`src/rtl/a2d_spi_master_pkg.sv`:
```
// Shared types and constants for the ADC128S SPI master.
// Optional build macro: A2D_RES_INV_EN (see a2d_spi_master.sv).
package a2d_pkg;

    typedef enum logic [2:0] {
        IDLE,
        TRANS1,
        GAP,
        TRANS2,
        DONE
    } a2d_state_t;

    localparam logic [1:0]  CMD_PAD_HI = 2'b00;
    localparam logic [10:0] CMD_PAD_LO = 11'h000;
    localparam int          GAP_CYCLES = 2;
    localparam int          SPI_BITS   = 16;

endpackage

```
`src/rtl/a2d_spi_master_if.sv`:
```
// Sequencer-side bundle: conversion request and result.
// master = sequencer, slave = A2D SPI master.
interface a2d_spi_master_if;

    logic        strt_cnv;
    logic [2:0]  chnnl;
    logic        cnv_cmplt;
    logic [11:0] res;

    modport master (
        output strt_cnv,
        output chnnl,
        input  cnv_cmplt,
        input  res
    );

    modport slave (
        input  strt_cnv,
        input  chnnl,
        output cnv_cmplt,
        output res
    );

endinterface

```
`src/rtl/a2d_spi_master_spi.sv`:
```
// 16-bit SPI engine: SCLK divider, combined MOSI/MISO shifter, bit counter.
// SCLK idles high; one transaction is 16*2^DIV_W + 8 clk of SS_n low.
module spi_mnrch16
    import a2d_pkg::*;
#(
    parameter int DIV_W = 5
) (
    input  logic        clk,
    input  logic        rst,
    input  logic        wrt,
    input  logic [15:0] wt_data,
    output logic        done,
    output logic [15:0] rd_data,
    output logic        SS_n,
    output logic        SCLK,
    output logic        MOSI,
    input  logic        MISO
);

    localparam logic [DIV_W-1:0] DIV_ONES  = '1;
    localparam logic [DIV_W-1:0] DIV_PORCH = DIV_ONES - DIV_W'(8);
    localparam logic [DIV_W-1:0] DIV_RISE  = DIV_ONES >> 1;
    localparam logic [DIV_W-1:0] DIV_STOP  = DIV_ONES - DIV_W'(1);

    logic [DIV_W-1:0] div;
    logic [15:0]      shift;
    logic [4:0]       bit_cnt;
    logic             active;
    logic             rise_imm;
    logic             fall_imm;
    logic             last;

    assign rise_imm = (div == DIV_RISE);
    assign fall_imm = (div == DIV_ONES);
    assign last     = (bit_cnt == 5'(SPI_BITS));
    // Stop as div reaches all-ones so SCLK parks high without a 17th fall
    assign done     = active & last & (div == DIV_STOP);
    assign SCLK     = div[DIV_W-1];
    assign rd_data  = shift;

    always_ff @(posedge clk) begin
        if (rst) begin
            active  <= 1'b0;
            SS_n    <= 1'b1;
            div     <= DIV_ONES;
            shift   <= '0;
            bit_cnt <= '0;
            MOSI    <= 1'b0;
        end else if (!active) begin
            if (wrt) begin
                active  <= 1'b1;
                SS_n    <= 1'b0;
                div     <= DIV_PORCH;
                shift   <= wt_data;
                bit_cnt <= '0;
                MOSI    <= wt_data[15];
            end
        end else if (done) begin
            active <= 1'b0;
            SS_n   <= 1'b1;
            div    <= DIV_ONES;
        end else begin
            div <= div + DIV_W'(1);
            if (rise_imm && !last) begin
                shift   <= {shift[14:0], MISO};
                bit_cnt <= bit_cnt + 5'd1;
            end
            if (fall_imm && !last) begin
                MOSI <= shift[15];
            end
        end
    end

endmodule

```
`src/rtl/a2d_spi_master.sv`:
```
// ADC128S conversion sequencer: two SPI transactions per request.
// Define A2D_RES_INV_EN to report 12'hFFF - sample for inverted pot wiring.
module a2d_spi_master
    import a2d_pkg::*;
#(
    parameter int SCLK_DIV_W = 5
) (
    input  logic             clk,
    input  logic             rst,
    a2d_spi_master_if.slave  bus,
    output logic             a2d_SS_n,
    output logic             SCLK,
    output logic             MOSI,
    input  logic             MISO
);

    localparam logic [1:0] GAP_LAST = 2'(GAP_CYCLES - 2);

    a2d_state_t  state;
    logic [2:0]  chnnl_cap;
    logic        wrt;
    logic [1:0]  gap_cnt;
    logic        spi_done;
    logic [15:0] rd_data;
    logic [15:0] cmd;
    logic [11:0] res_nxt;
    logic        cnv_cmplt_q;
    logic [11:0] res_q;
    logic        unused_rd;

    assign cmd       = {CMD_PAD_HI, chnnl_cap, CMD_PAD_LO};
    assign unused_rd = ^rd_data[15:12];

`ifdef A2D_RES_INV_EN
    assign res_nxt = 12'hFFF - rd_data[11:0];
`else
    assign res_nxt = rd_data[11:0];
`endif

    assign bus.cnv_cmplt = cnv_cmplt_q;
    assign bus.res       = res_q;

    always_ff @(posedge clk) begin
        if (rst) begin
            state       <= IDLE;
            chnnl_cap   <= '0;
            wrt         <= 1'b0;
            gap_cnt     <= '0;
            cnv_cmplt_q <= 1'b0;
            res_q       <= '0;
        end else begin
            wrt         <= 1'b0;
            cnv_cmplt_q <= 1'b0;
            unique case (state)
                IDLE: begin
                    if (bus.strt_cnv) begin
                        chnnl_cap <= bus.chnnl;
                        wrt       <= 1'b1;
                        state     <= TRANS1;
                    end
                end
                TRANS1: begin
                    if (spi_done) begin
                        gap_cnt <= '0;
                        state   <= GAP;
                    end
                end
                // The registered wrt supplies the last SS_n-high clock
                GAP: begin
                    if (gap_cnt == GAP_LAST) begin
                        wrt   <= 1'b1;
                        state <= TRANS2;
                    end else begin
                        gap_cnt <= gap_cnt + 2'd1;
                    end
                end
                TRANS2: begin
                    if (spi_done) begin
                        cnv_cmplt_q <= 1'b1;
                        res_q       <= res_nxt;
                        state       <= DONE;
                    end
                end
                DONE: begin
                    state <= IDLE;
                end
                default: begin
                    state <= IDLE;
                end
            endcase
        end
    end

    spi_mnrch16 #(
        .DIV_W (SCLK_DIV_W)
    ) u_spi (
        .clk     (clk),
        .rst     (rst),
        .wrt     (wrt),
        .wt_data (cmd),
        .done    (spi_done),
        .rd_data (rd_data),
        .SS_n    (a2d_SS_n),
        .SCLK    (SCLK),
        .MOSI    (MOSI),
        .MISO    (MISO)
    );

endmodule

```
`src/flat_wrapper.sv`:
```
// flat-port wrapper written by rule: the top's interface ports become plain ports
module a2d_spi_master_flat import a2d_pkg::*;
#(
    parameter int SCLK_DIV_W = 5
)
  (clk, rst, a2d_SS_n, SCLK, MOSI, MISO, bus_strt_cnv, bus_chnnl, bus_cnv_cmplt, bus_res);
  a2d_spi_master_if bus_i ();
  input  logic clk;
  input  logic rst;
  output logic a2d_SS_n;
  output logic SCLK;
  output logic MOSI;
  input  logic MISO;
  input wire logic [$bits(bus_i.strt_cnv)-1:0] bus_strt_cnv;
  input wire logic [$bits(bus_i.chnnl)-1:0] bus_chnnl;
  output wire logic [$bits(bus_i.cnv_cmplt)-1:0] bus_cnv_cmplt;
  output wire logic [$bits(bus_i.res)-1:0] bus_res;
  assign bus_i.strt_cnv = bus_strt_cnv;
  assign bus_i.chnnl = bus_chnnl;
  assign bus_cnv_cmplt = bus_i.cnv_cmplt;
  assign bus_res = bus_i.res;
  a2d_spi_master #(.SCLK_DIV_W(SCLK_DIV_W)) u_core (.clk(clk), .rst(rst), .bus(bus_i), .a2d_SS_n(a2d_SS_n), .SCLK(SCLK), .MOSI(MOSI), .MISO(MISO));
endmodule
```
`config.mk`:
```
export PLATFORM = asap7
export DESIGN_NAME = a2d_spi_master_flat
export DESIGN_NICKNAME = d
export VERILOG_FILES = /design/src/rtl/a2d_spi_master_pkg.sv /design/src/rtl/a2d_spi_master_if.sv /design/src/rtl/a2d_spi_master_spi.sv /design/src/rtl/a2d_spi_master.sv /design/src/flat_wrapper.sv
export SDC_FILE = /design/constraint.sdc
export NUM_CORES = 1
export LEC_CHECK = 0
export BUFFER_PORTS_ARGS = -buffer_cell BUFx3_ASAP7_75t_R
export CAP_MARGIN = 20
export CORE_AREA = 1 1 10.1 10.3
export CORNER = BC
export CTS_BUF_LIST = BUFx4_ASAP7_75t_R
export CTS_CLUSTER_SIZE = 8
export DETAILED_ROUTE_END_ITERATION = 12
export DIE_AREA = 0 0 11.1 11.3
export GPL_TIMING_DRIVEN = 0
export SETUP_SLACK_MARGIN = 10.0
export SYNTH_ARGS = -nofsm -noshare
export SYNTH_HDL_FRONTEND = slang
export SYNTH_SLANG_ARGS = --single-unit
```
`constraint.sdc`:
```
# times in ps, capacitances in fF
create_clock -name clk -period 200 [get_ports clk]
set_input_delay 40 -clock clk [delete_from_list [all_inputs] [get_ports clk]]
set_output_delay 40 -clock clk [all_outputs]
set_load 5 [all_outputs]
```
==> metrics, run 1 <==
Crit. Startpoint=u_core.u_spi.div[2]; post-synth top area share=41.2%; design area=42.2 µm²; clk_skew=3.22 ps; Peak VDD IR=0.00365 V; cell mode on critical path=OA21x2; critical path endpoint category=flip-flop; Hold Fails Final Rpt=0; simple-gate share of the synthesized area=27.8%; Die W=11.1 µm; die height=11.3 µm; r2r endpoint=u_core.u_spi.bit_cnt[3]; Adder-Cell Fraction of Synth Area=0%; Slew Limit Fails=0; Root Buffer=BUFx4; routed wire length=650 µm; detailed placer's ending HPWL=466 µm; DRT Pass-1 Iters=3; RSZ-0062 raised after global routing=yes; post-synthesis net count=274; Mapped Area=36.1 µm²; DR WL/cell=1.71 µm; FF-to-FF setup slack=7 ps; Fmax=5.18 GHz; via count=2402; Initial Utilization=43.3%; hold crit path type=input pin to flip-flop; largest net degree at the start of global routing=17; Port Buf Inserts=21; Critical Path Sink=u_core.u_spi.bit_cnt[3]; Placed Cells=356; Power, Total=682 µW; Yosys top cell by area=DFFHQNx1; Final ANT Viol Nets=0; Ys Warns=1; GR peak layer=M2; outcome=finished clean; Reg-to-Reg Start=u_core.u_spi.div[2]; WP data arrival=231 ps; CTS sink count=51; Critical Path Max Stage Delay=45 ps; post-synthesis compound-gate area fraction=21.6%; die area=125 µm²; Total Neg Setup Slack=0 ps; Critical Path RT=238 ps; Top Ports=23; fraction of layout cells with a size suffix above 1=37.2%; PwrDens=16100 mW/mm²; DRT iter0 DRCs=103; TritonCTS Buffers=5; Worst Setup Start Kind=flip-flop; largest family of logic cells by synthesized area=simple AND/OR/NAND/NOR gates; GRT M4 Usage=1.74%; Max-Slew Margin vs Limit=81.7%; Distinct cells, synth=30; Residual DRC=0; clock latency on the worst-skew pair=44 ps; shortest period the worst path allows=193 ps; Non-Filler Instances=380; H-tree Lvls=2; Crit-path slowest cell=DFFHQNx1; CP Max Fanout=6; RePlAce Congestion=0.521; Worst-Margin Slew=58.5 ps; Area contributors post-synth=DFFHQNx1, AOI221x1, AOI21x1; vias per cell=6.32; TritonCTS clock tree=done; Row Count=34; Avg Cell Area, Syn=0.135 µm²; max cap viols=0; period utilization=96.6%; Crit Path Class=flip-flop to flip-flop; XOR/XNOR share of the synthesized area=0.445%; sequential-to-total area share from yosys stat=41.2%; total grt overflow=0; n_diodes=0; Cells after Synth=267; final setup fails=0; DP Area=39.9 µm²; reg2reg path depth=6; Clock Path Buffers=2; GRT Overall Usage=6.53%; nets@finish=318; M3 usage=12.4%; first-pass GRT wire length=1.05 mm; core area=83.3 µm²; M2 Use GR=15.7%; clk slew on worst S/H paths=22 ps; synthesis-to-layout area growth=17.1%; critical-path cell list=OR5x1 -> AOI211x1 -> BUFx3 -> BUFx6f -> OA21x2 -> OA21x2; vias in the first global route=2220; #FFs+latches synth=51; Static Leak=0.0277 µW
-- per-layer routing --
metal  up-vias  routed length (µm)
M5           0                  18
M2        1301                 288
M6           0                   0
M1        1011                   -
M3          74                 311
M7           -                   0
M4          16                  32
-- critical path: cells and delay by family, from the launching register on --
| family | cells | cell delay (ps) |
|---|---|---|
| AND/OR/NAND/NOR | 1 | 43 |
| flip-flops | 1 | 45 |
| buffers and inverters | 2 | 36 |
| AO/OA/AOI/OAI | 3 | 61 |
-- through the flow --
stage	setup WS [ps]	util [%]	hold WS (ps)
floorplan	10.2	-	34.1
global placement	0.790	47.9	35.0
detailed placement	0.560	47.9	35.4
CTS	7.98	49.5	9.43
global route	2.90	50.7	9.17
finish	6.79	50.7	9.42
-- final cells by class --
cell class | instances | area [µm²]
fill | 452 | 41.0
multi-input combinational | 164 | 18.0
timing repair buffer | 37 | 3.35
sequential | 51 | 14.9
clock buffer | 5 | 0.510
clock inverter | 3 | 0.233
buffer | 19 | 1.84
inverter | 33 | 1.44
tap | 68 | 1.98
-- placed cells by master (no fill, tap or decap), drive strengths merged --
cell type and instances:
AND3 7, AO211 1, AND4 5, NOR2 4
NOR3 2, AO21 3, OR5 4, AO31 1
NAND2 13, AOI221 12, OR3 24, AOI21 18
OR4 12, AO221 4, INV 36, OAI21 5
DFFHQN 51, BUF 61, XNOR2 1, OA211 4
NAND3 1, OA21 7, OR2 13, AND2 22
AOI211 1
-- state kept, by name, indices dropped and copies added, names as in the netlist --
| register | flops |
|---|---|
| u_core.gap_cnt | 2 |
| u_core.u_spi.div | 5 |
| u_core.u_spi.MOSI | 1 |
| u_core.chnnl_cap | 3 |
| u_core.state | 3 |
| u_core.wrt | 1 |
| u_core.u_spi.bit_cnt | 5 |
| u_core.u_spi.active | 1 |
| u_core.u_spi.rd_data | 16 |
| u_core.bus.cnv_cmplt | 1 |
| u_core.bus.res | 12 |
| u_core.u_spi.SS_n | 1 |
-- kinds of logic after synthesis --
group                  Yosys count
XOR/XNOR                         1
flip-flops                      51
AND/OR/NAND/NOR                107
buffers and inverters           52
AO/OA/AOI/OAI                   56
-- synth_stat cells --
cell type  count
AND2x2        21
AND2x4         1
AND3x1         7
AND4x1         4
AND4x2         1
AO211x2        1
AO21x1         3
AO221x1        4
AO31x2         1
AOI211x1       1
AOI21x1       18
AOI221x1      12
BUFx12f        1
BUFx2         13
BUFx3          3
BUFx6f         2
DFFHQNx1      51
INVx1         33
NAND2x1       13
NAND3x1        1
NOR2x1         4
NOR3x1         2
OA211x2        4
OA21x2         7
OAI21x1        5
OR2x2         13
OR3x1         24
OR4x1         12
OR5x1          4
XNOR2x2        1
-- worst min-delay path by stage --
stage	from	endpoint	cells past startpoint
floorplan	u_core.u_spi.SS_n	u_core.u_spi.SS_n	1
global placement	u_core.u_spi.SS_n	u_core.u_spi.SS_n	1
detailed placement	u_core.u_spi.SS_n	u_core.u_spi.SS_n	1
CTS	MISO	u_core.u_spi.rd_data[0]	3
global route	MISO	u_core.u_spi.rd_data[0]	3
finish	MISO	u_core.u_spi.rd_data[0]	3
-- power breakdown --
| part | internal, µW | switching (µW) | leakage, µW |
|---|---|---|---|
| combinational | 33.4 | 43.0 | 0.0189 |
| sequential | 394 | 8.45 | 0.00827 |
| clock | 69.3 | 134 | 0.000544 |
-- what timing repair did --
item | in CTS | in global routing
gates resized for setup | 4 | 3
gates cloned | 0 | 2
pin swaps | 3 | 28
setup buffers | 5 | 9
endpoints found under the setup margin | 27 | 29
hold buffers | 0 | 0
No activity file was read; power rests on OpenSTA's default activity.
==> run 2, diff against run 1 <==
--- a/config.mk
+++ b/config.mk
@@ -7,13 +7,14 @@
 export LEC_CHECK = 0
 export BUFFER_PORTS_ARGS = -buffer_cell BUFx3_ASAP7_75t_R
 export CAP_MARGIN = 20
-export CORE_AREA = 1 1 10.1 10.3
+export CORE_AREA = 1 1 9.9 10.1
 export CORNER = BC
 export CTS_BUF_LIST = BUFx4_ASAP7_75t_R
 export CTS_CLUSTER_SIZE = 8
 export DETAILED_ROUTE_END_ITERATION = 12
-export DIE_AREA = 0 0 11.1 11.3
+export DIE_AREA = 0 0 10.9 11.1
 export GPL_TIMING_DRIVEN = 0
+export PLACE_DENSITY = 0.66
 export SETUP_SLACK_MARGIN = 10.0
 export SYNTH_ARGS = -nofsm -noshare
 export SYNTH_HDL_FRONTEND = slang
==> metrics, run 2 (synthesis gave the netlist of run 1 again) <==
PwrDens=16700 mW/mm² (+3.2%); RSZ-0062 raised after global routing=yes; TritonCTS Buffers=5 (unchanged); Root Buffer=BUFx4; core area=78.9 µm² (-5.3%); shortest period the worst path allows=189 ps (-4.60 ps); DP Area=39.8 µm² (-0.15%); max FFs per register=16 (unchanged); clk slew on worst S/H paths=24 ps (about the same); first-pass GRT wire length=1.04 mm (-1.0%); most common cell after layout, fill and taps aside=DFFHQNx1; Storage cell area=14.9 µm² (unchanged); Clock Path Buffers=2 (unchanged); CP Max Fanout=10 (+4); max cap viols=0 (unchanged); critical-path cell list=BUFx6f -> AND4x2 -> BUFx3 -> AO211x2 -> BUFx2 -> AND3x1 -> OA21x2; die area=121 µm² (-3.5%); Placed Cells=354 (-0.56%); GRT Overall Usage=6.61% (+0.081 points); routed wire length=626 µm (-3.7%); critical path endpoint category=flip-flop; vias in the first global route=2265 (+2.0%); DR WL/cell=1.66 µm (-2.9%); Residual DRC=0 (unchanged); Crit-path slowest cell=DFFHQNx1; Power, Total=705 µW (+3.4%); WP data arrival=229 ps (-2 ps); Fmax=5.30 GHz (+2.4%); nets@finish=317 (-0.31%); Die W=10.9 µm (-1.8%); Total Neg Setup Slack=0 ps (unchanged); Hold Worst Slack=7.49 ps (-1.94 ps); Top Ports=23 (unchanged); clock latency on the worst-skew pair=45 ps (about the same); total grt overflow=0 (unchanged); Static Leak=0.0274 µW (-1.2%); Worst-Margin Slew=51.9 ps (-6.67 ps); Non-Filler Instances=377 (-0.79%); largest net degree at the start of global routing=19 (+2); TritonCTS clock tree=done; Worst Setup Start Kind=flip-flop; DRT Pass-1 Iters=2 (-1); RePlAce Congestion=0.512 (-1.7%); n_diodes=0 (unchanged); Row Count=33 (-2.9%); Fillers=440 (-2.7%); Max-Slew Margin vs Limit=83.8% (+2.1 points); H-tree Lvls=2 (unchanged); period utilization=94.3% (-2.3 points); most frequent cells in the layout=DFFHQNx1, BUFx3, INVx1; clk_skew=3.02 ps (-0.199 ps); multi-input logic area=18.0 µm² (unchanged); CTS sink count=51 (unchanged); design area=42.3 µm² (+0.14%); synthesis-to-layout area growth=17.3%; die height=11.1 µm (-1.8%); Initial Utilization=45.7% (+2.4 points); final setup fails=0 (unchanged); via count=2430 (+1.2%); Peak VDD IR=0.00517 V (+42%); fraction of layout cells with a size suffix above 1=37.0% (-0.20 points); Port Buf Inserts=21 (unchanged); vias per cell=6.45 (+2.0%); outcome=finished clean; Critical Path Max Stage Delay=42 ps (-3 ps); detailed placer's ending HPWL=447 µm (-4.0%); Slew Limit Fails=0 (unchanged); Hold Fails Final Rpt=0 (unchanged); Final ANT Viol Nets=0 (unchanged); DRT iter0 DRCs=73 (-29%); Critical Path RT=241 ps (+3 ps); hold crit path type=input pin to flip-flop; Crit Path Class=flip-flop to flip-flop
[run 2: changes by cell type in the layout (fill, tap and decap cells not counted)]
cell / delta
CKINVDCx6p67: +1
BUFx6f: -2
INVx3: -1
INVx2: -1
INVx5: +1
BUFx3: +1
[run 2: critical path, delay by kind of cell, from the launching register on]
kind	cells	cell delay, ps
buffers and inverters	3	54
AND/OR/NAND/NOR	2	51
flip-flops	1	42
AO/OA/AOI/OAI	2	36
[run 2: worst paths after layout]
kind / slack (ps) / from / to / depth (start not counted)
max: 11 / u_core.u_spi.bit_cnt[0] / u_core.u_spi.bit_cnt[3] / 7
min: 7 / MISO / u_core.u_spi.rd_data[0] / 3
max reg2reg: 11 / u_core.u_spi.bit_cnt[0] / u_core.u_spi.bit_cnt[3] / 7
min reg2reg: 36 / u_core.u_spi.SS_n / u_core.u_spi.SS_n / 1
[run 2: layout make-up]
class	instances	share of cell area (%)
Multi-Input combinational cell	164	42.5
Inverter	33	3.41
Timing Repair Buffer	36	7.45
Buffer	19	4.34
Clock buffer	5	1.21
Clock inverter	3	1.31
Sequential cell	51	35.2
Tap cell	66	4.55
[run 2: metrics by stage]
step | setup WS [ps] | util, %
2_1_floorplan | 10.2 | -
3_3_place_gp | 1.22 | 50.5
3_5_place_dp | 1.55 | 50.5
4_1_cts | 11.8 | 52.6
5_1_grt | 7.73 | 53.6
6_report | 11.4 | 53.6
[run 2: what timing repair did]
item | 4_1_cts | 5_1_grt
setup endpoints to repair | 27 | 24
setup buffers | 6 | 7
gates resized for setup | 3 | 4
gates cloned | 1 | 1
pin swaps | 3 | 12
hold buffers | 0 | 0
[run 2: routing by layer]
| layer | wire length (µm) | up-vias | GRT usage (%) |
|---|---|---|---|
| M1 | - | 1009 | - |
| M2 | 284 | 1336 | 15.1 |
| M3 | 298 | 70 | 12.9 |
| M4 | 28 | 15 | 2.14 |
| M5 | 15 | 0 | 1.91 |
| M6 | 0 | 0 | 0 |
| M7 | 0 | - | 0 |
[run 2: report_power, final]
group	switching (µW)	leakage (µW)	internal (µW)	total [µW]
Combinational	43.3	0.0185	33.7	77.0
Sequential	8.73	0.00825	395	403
Clock	149	0.000659	75.9	225
Total	201	0.0274	504	705
==> run 3, diff against run 2 <==
==> constraint.sdc (replaced) <==
# times in ps, capacitances in fF
create_clock -name clk -period 177 [get_ports clk]
set_input_delay 35.4 -clock clk [delete_from_list [all_inputs] [get_ports clk]]
set_output_delay 35.4 -clock clk [all_outputs]
set_load 5 [all_outputs]
==> metrics, run 3 (synthesis gave the netlist of run 1 again) <==
clk_skew=2.92 ps (-0.0964 ps); GRT M4 Usage=1.77% (-0.36 points); Final WS setup=-10.1 ps (-21.5 ps); Final ANT Viol Nets=0 (unchanged); sw frac=27.2% (-1.3 points); M2 Use GR=16.0% (+0.82 points); Worst path depth=7 (unchanged); Root Buffer=BUFx4; period utilization=106% (+11 points); Fillers=428 (-2.7%); Power Internal=565 µW (+12%); Row Count=33 (unchanged); routed wire length=655 µm (+4.6%); GR peak layer=M2; WP data arrival=219 ps (-10 ps); Worst-Margin Slew=54.2 ps (+2.30 ps); Crit Path Class=flip-flop to flip-flop; die area=121 µm² (unchanged); failing checks=setup timing; Power, Total=776 µW (+10%); vias per cell=6.48 (+0.46%); total grt overflow=0 (unchanged); DR WL/cell=1.69 µm (+1.9%); Residual DRC=0 (unchanged); max FFs per register=16 (unchanged); worst hold path cell count=3 (unchanged); most common cell after layout, fill and taps aside=DFFHQNx1; M3 usage=13.6% (+0.62 points); Slew Limit Fails=0 (unchanged); DP Area=39.9 µm² (+0.33%); nets@finish=327 (+3.2%); reg2reg path depth=7 (unchanged); DRT iter0 DRCs=48 (-34%); Initial Utilization=45.7% (unchanged); design area=43.6 µm² (+3.2%); outcome=finished with violations; hold crit path type=input pin to flip-flop; TritonCTS Buffers=5 (unchanged); CTS hold repair buffers=0 (unchanged); TritonCTS clock tree=done; H-tree Lvls=2 (unchanged); Total Neg Setup Slack=-171 ps (-171 ps); GRT Overall Usage=6.80% (+0.19 points); Logic pwr share=11.9% (+1.0 points); Worst Setup Start Kind=flip-flop; n_diodes=0 (unchanged); Clock Path Buffers=2 (unchanged); PwrDens=17800 mW/mm² (+6.6%); Net Switching=211 µW (+4.9%); clk slew on worst S/H paths=22 ps (-2 ps); vias in the first global route=2316 (+2.3%); multi-input logic area=18.1 µm² (+0.65%); Storage cell area=14.9 µm² (about the same); Fmax=5.34 GHz (+0.81%); via count=2506 (+3.1%); Static Leak=0.0302 µW (+10%); Top Ports=23 (unchanged); clock latency on the worst-skew pair=44 ps (-2 ps); Peak VDD IR=0.00489 V (-5.3%); Max-Slew Margin vs Limit=83.1% (-0.72 points); fraction of layout cells with a size suffix above 1=40.5% (+3.5 points); core area=78.9 µm² (unchanged); RSZ-0062 raised after global routing=yes; CP top delay family=simple AND/OR/NAND/NOR gates; RePlAce Congestion=0.521 (+1.8%); CTS sink count=51 (unchanged); Port Buf Inserts=21 (unchanged); synthesis-to-layout area growth=21.0%; CP Max Fanout=5 (-5); clock power share=29.5% (-2.4 points); final setup fails=29 (+29); max cap viols=0 (unchanged); Hold Fails Final Rpt=0 (unchanged); sequential share of power=58.6% (+1.4 points); shortest period the worst path allows=187 ps (-1.51 ps); CP Buf/Inv Count=3 (unchanged); detailed placer's ending HPWL=447 µm (about the same); Die W=10.9 µm (unchanged); critical-path cell list=BUFx6f -> AND4x2 -> BUFx6f -> NAND2x2 -> OR4x1 -> BUFx3 -> AOI221x1; most frequent cells in the layout=DFFHQNx1, BUFx3, INVx1; die height=11.1 µm (unchanged); cell mode on critical path=BUFx6f; Placed Cells=354 (unchanged); DRT Pass-1 Iters=3 (+1); Crit-path slowest cell=DFFHQNx1; critical path endpoint category=flip-flop; Non-Filler Instances=387 (+2.7%); largest net degree at the start of global routing=17 (-2); Critical Path RT=209 ps (-32 ps); Critical Path Max Stage Delay=41 ps (about the same); first-pass GRT wire length=1.08 mm (+3.4%)
-- run 3: cell types whose count changed in the layout (fill, tap and decap cells not counted), moves of 2 or more --
cell     delta
BUFx6f     +10
INVx2       +3
NAND2x2     +2
NAND2x1     -2
INVx5       -2
INVx1       -2
INVx4       +2
-- run 3: metrics by stage --
step                      util, %  worst slack, ps  hold slack, ps
after detailed placement     50.6            -16.1            35.1
after floorplan                 -            -5.03            34.1
after global routing         55.3            -14.1            3.92
final                        55.3            -10.1            4.66
after global placement       50.6            -15.9            34.9
after CTS                    54.6            -11.0            3.88
-- run 3: worst paths after layout --
check / startpoint / endpoint / slack [ps]
worst max-delay path: u_core.u_spi.bit_cnt[0] / u_core.bus.res[9] / -10
worst min register to register: u_core.u_spi.SS_n / u_core.u_spi.SS_n / 36
worst min-delay path: MISO / u_core.u_spi.rd_data[0] / 5
worst max register to register: u_core.u_spi.bit_cnt[0] / u_core.bus.res[9] / -10
-- run 3: power by group through the flow --
| stage | logic [µW] | registers (µW) | clock network [µW] |
|---|---|---|---|
| floorplan | 66.4 | 472 | 0 |
| global placement | 78.2 | 474 | 0 |
| detailed placement | 78.7 | 474 | 0 |
| CTS | 89.1 | 454 | 231 |
| global route | 96.4 | 455 | 243 |
| finish | 92.5 | 455 | 229 |
-- run 3: repair_timing --
action                                  in CTS  in global routing
setup buffers                               18                  5
endpoints found under the setup margin      41                 43
gates resized for setup                     17                  7
pin swaps                                   31                 17
cloned                                       3                  0
-- run 3: cell type report --
class                      count  area share, %
sequential                    51           34.2
multi-input combinational    164           41.5
clock buffer                   5           1.17
timing repair buffer          46           10.1
clock inverter                 3          0.535
buffer                        19           4.78
tap                           66           4.41
inverter                      33           3.37
-- run 3: metal layers --
layer / vias up / routed length [µm]
M7: - / 0
M1: 1029 / -
M6: 0 / 0
M5: 0 / 12
M3: 82 / 315
M2: 1377 / 295
M4: 18 / 32
-- run 3: worst min-delay path, delay by kind of cell --
family	cells	cell delay, ps
buf+inv	1	10
simple gates	1	9
compound gates	1	7
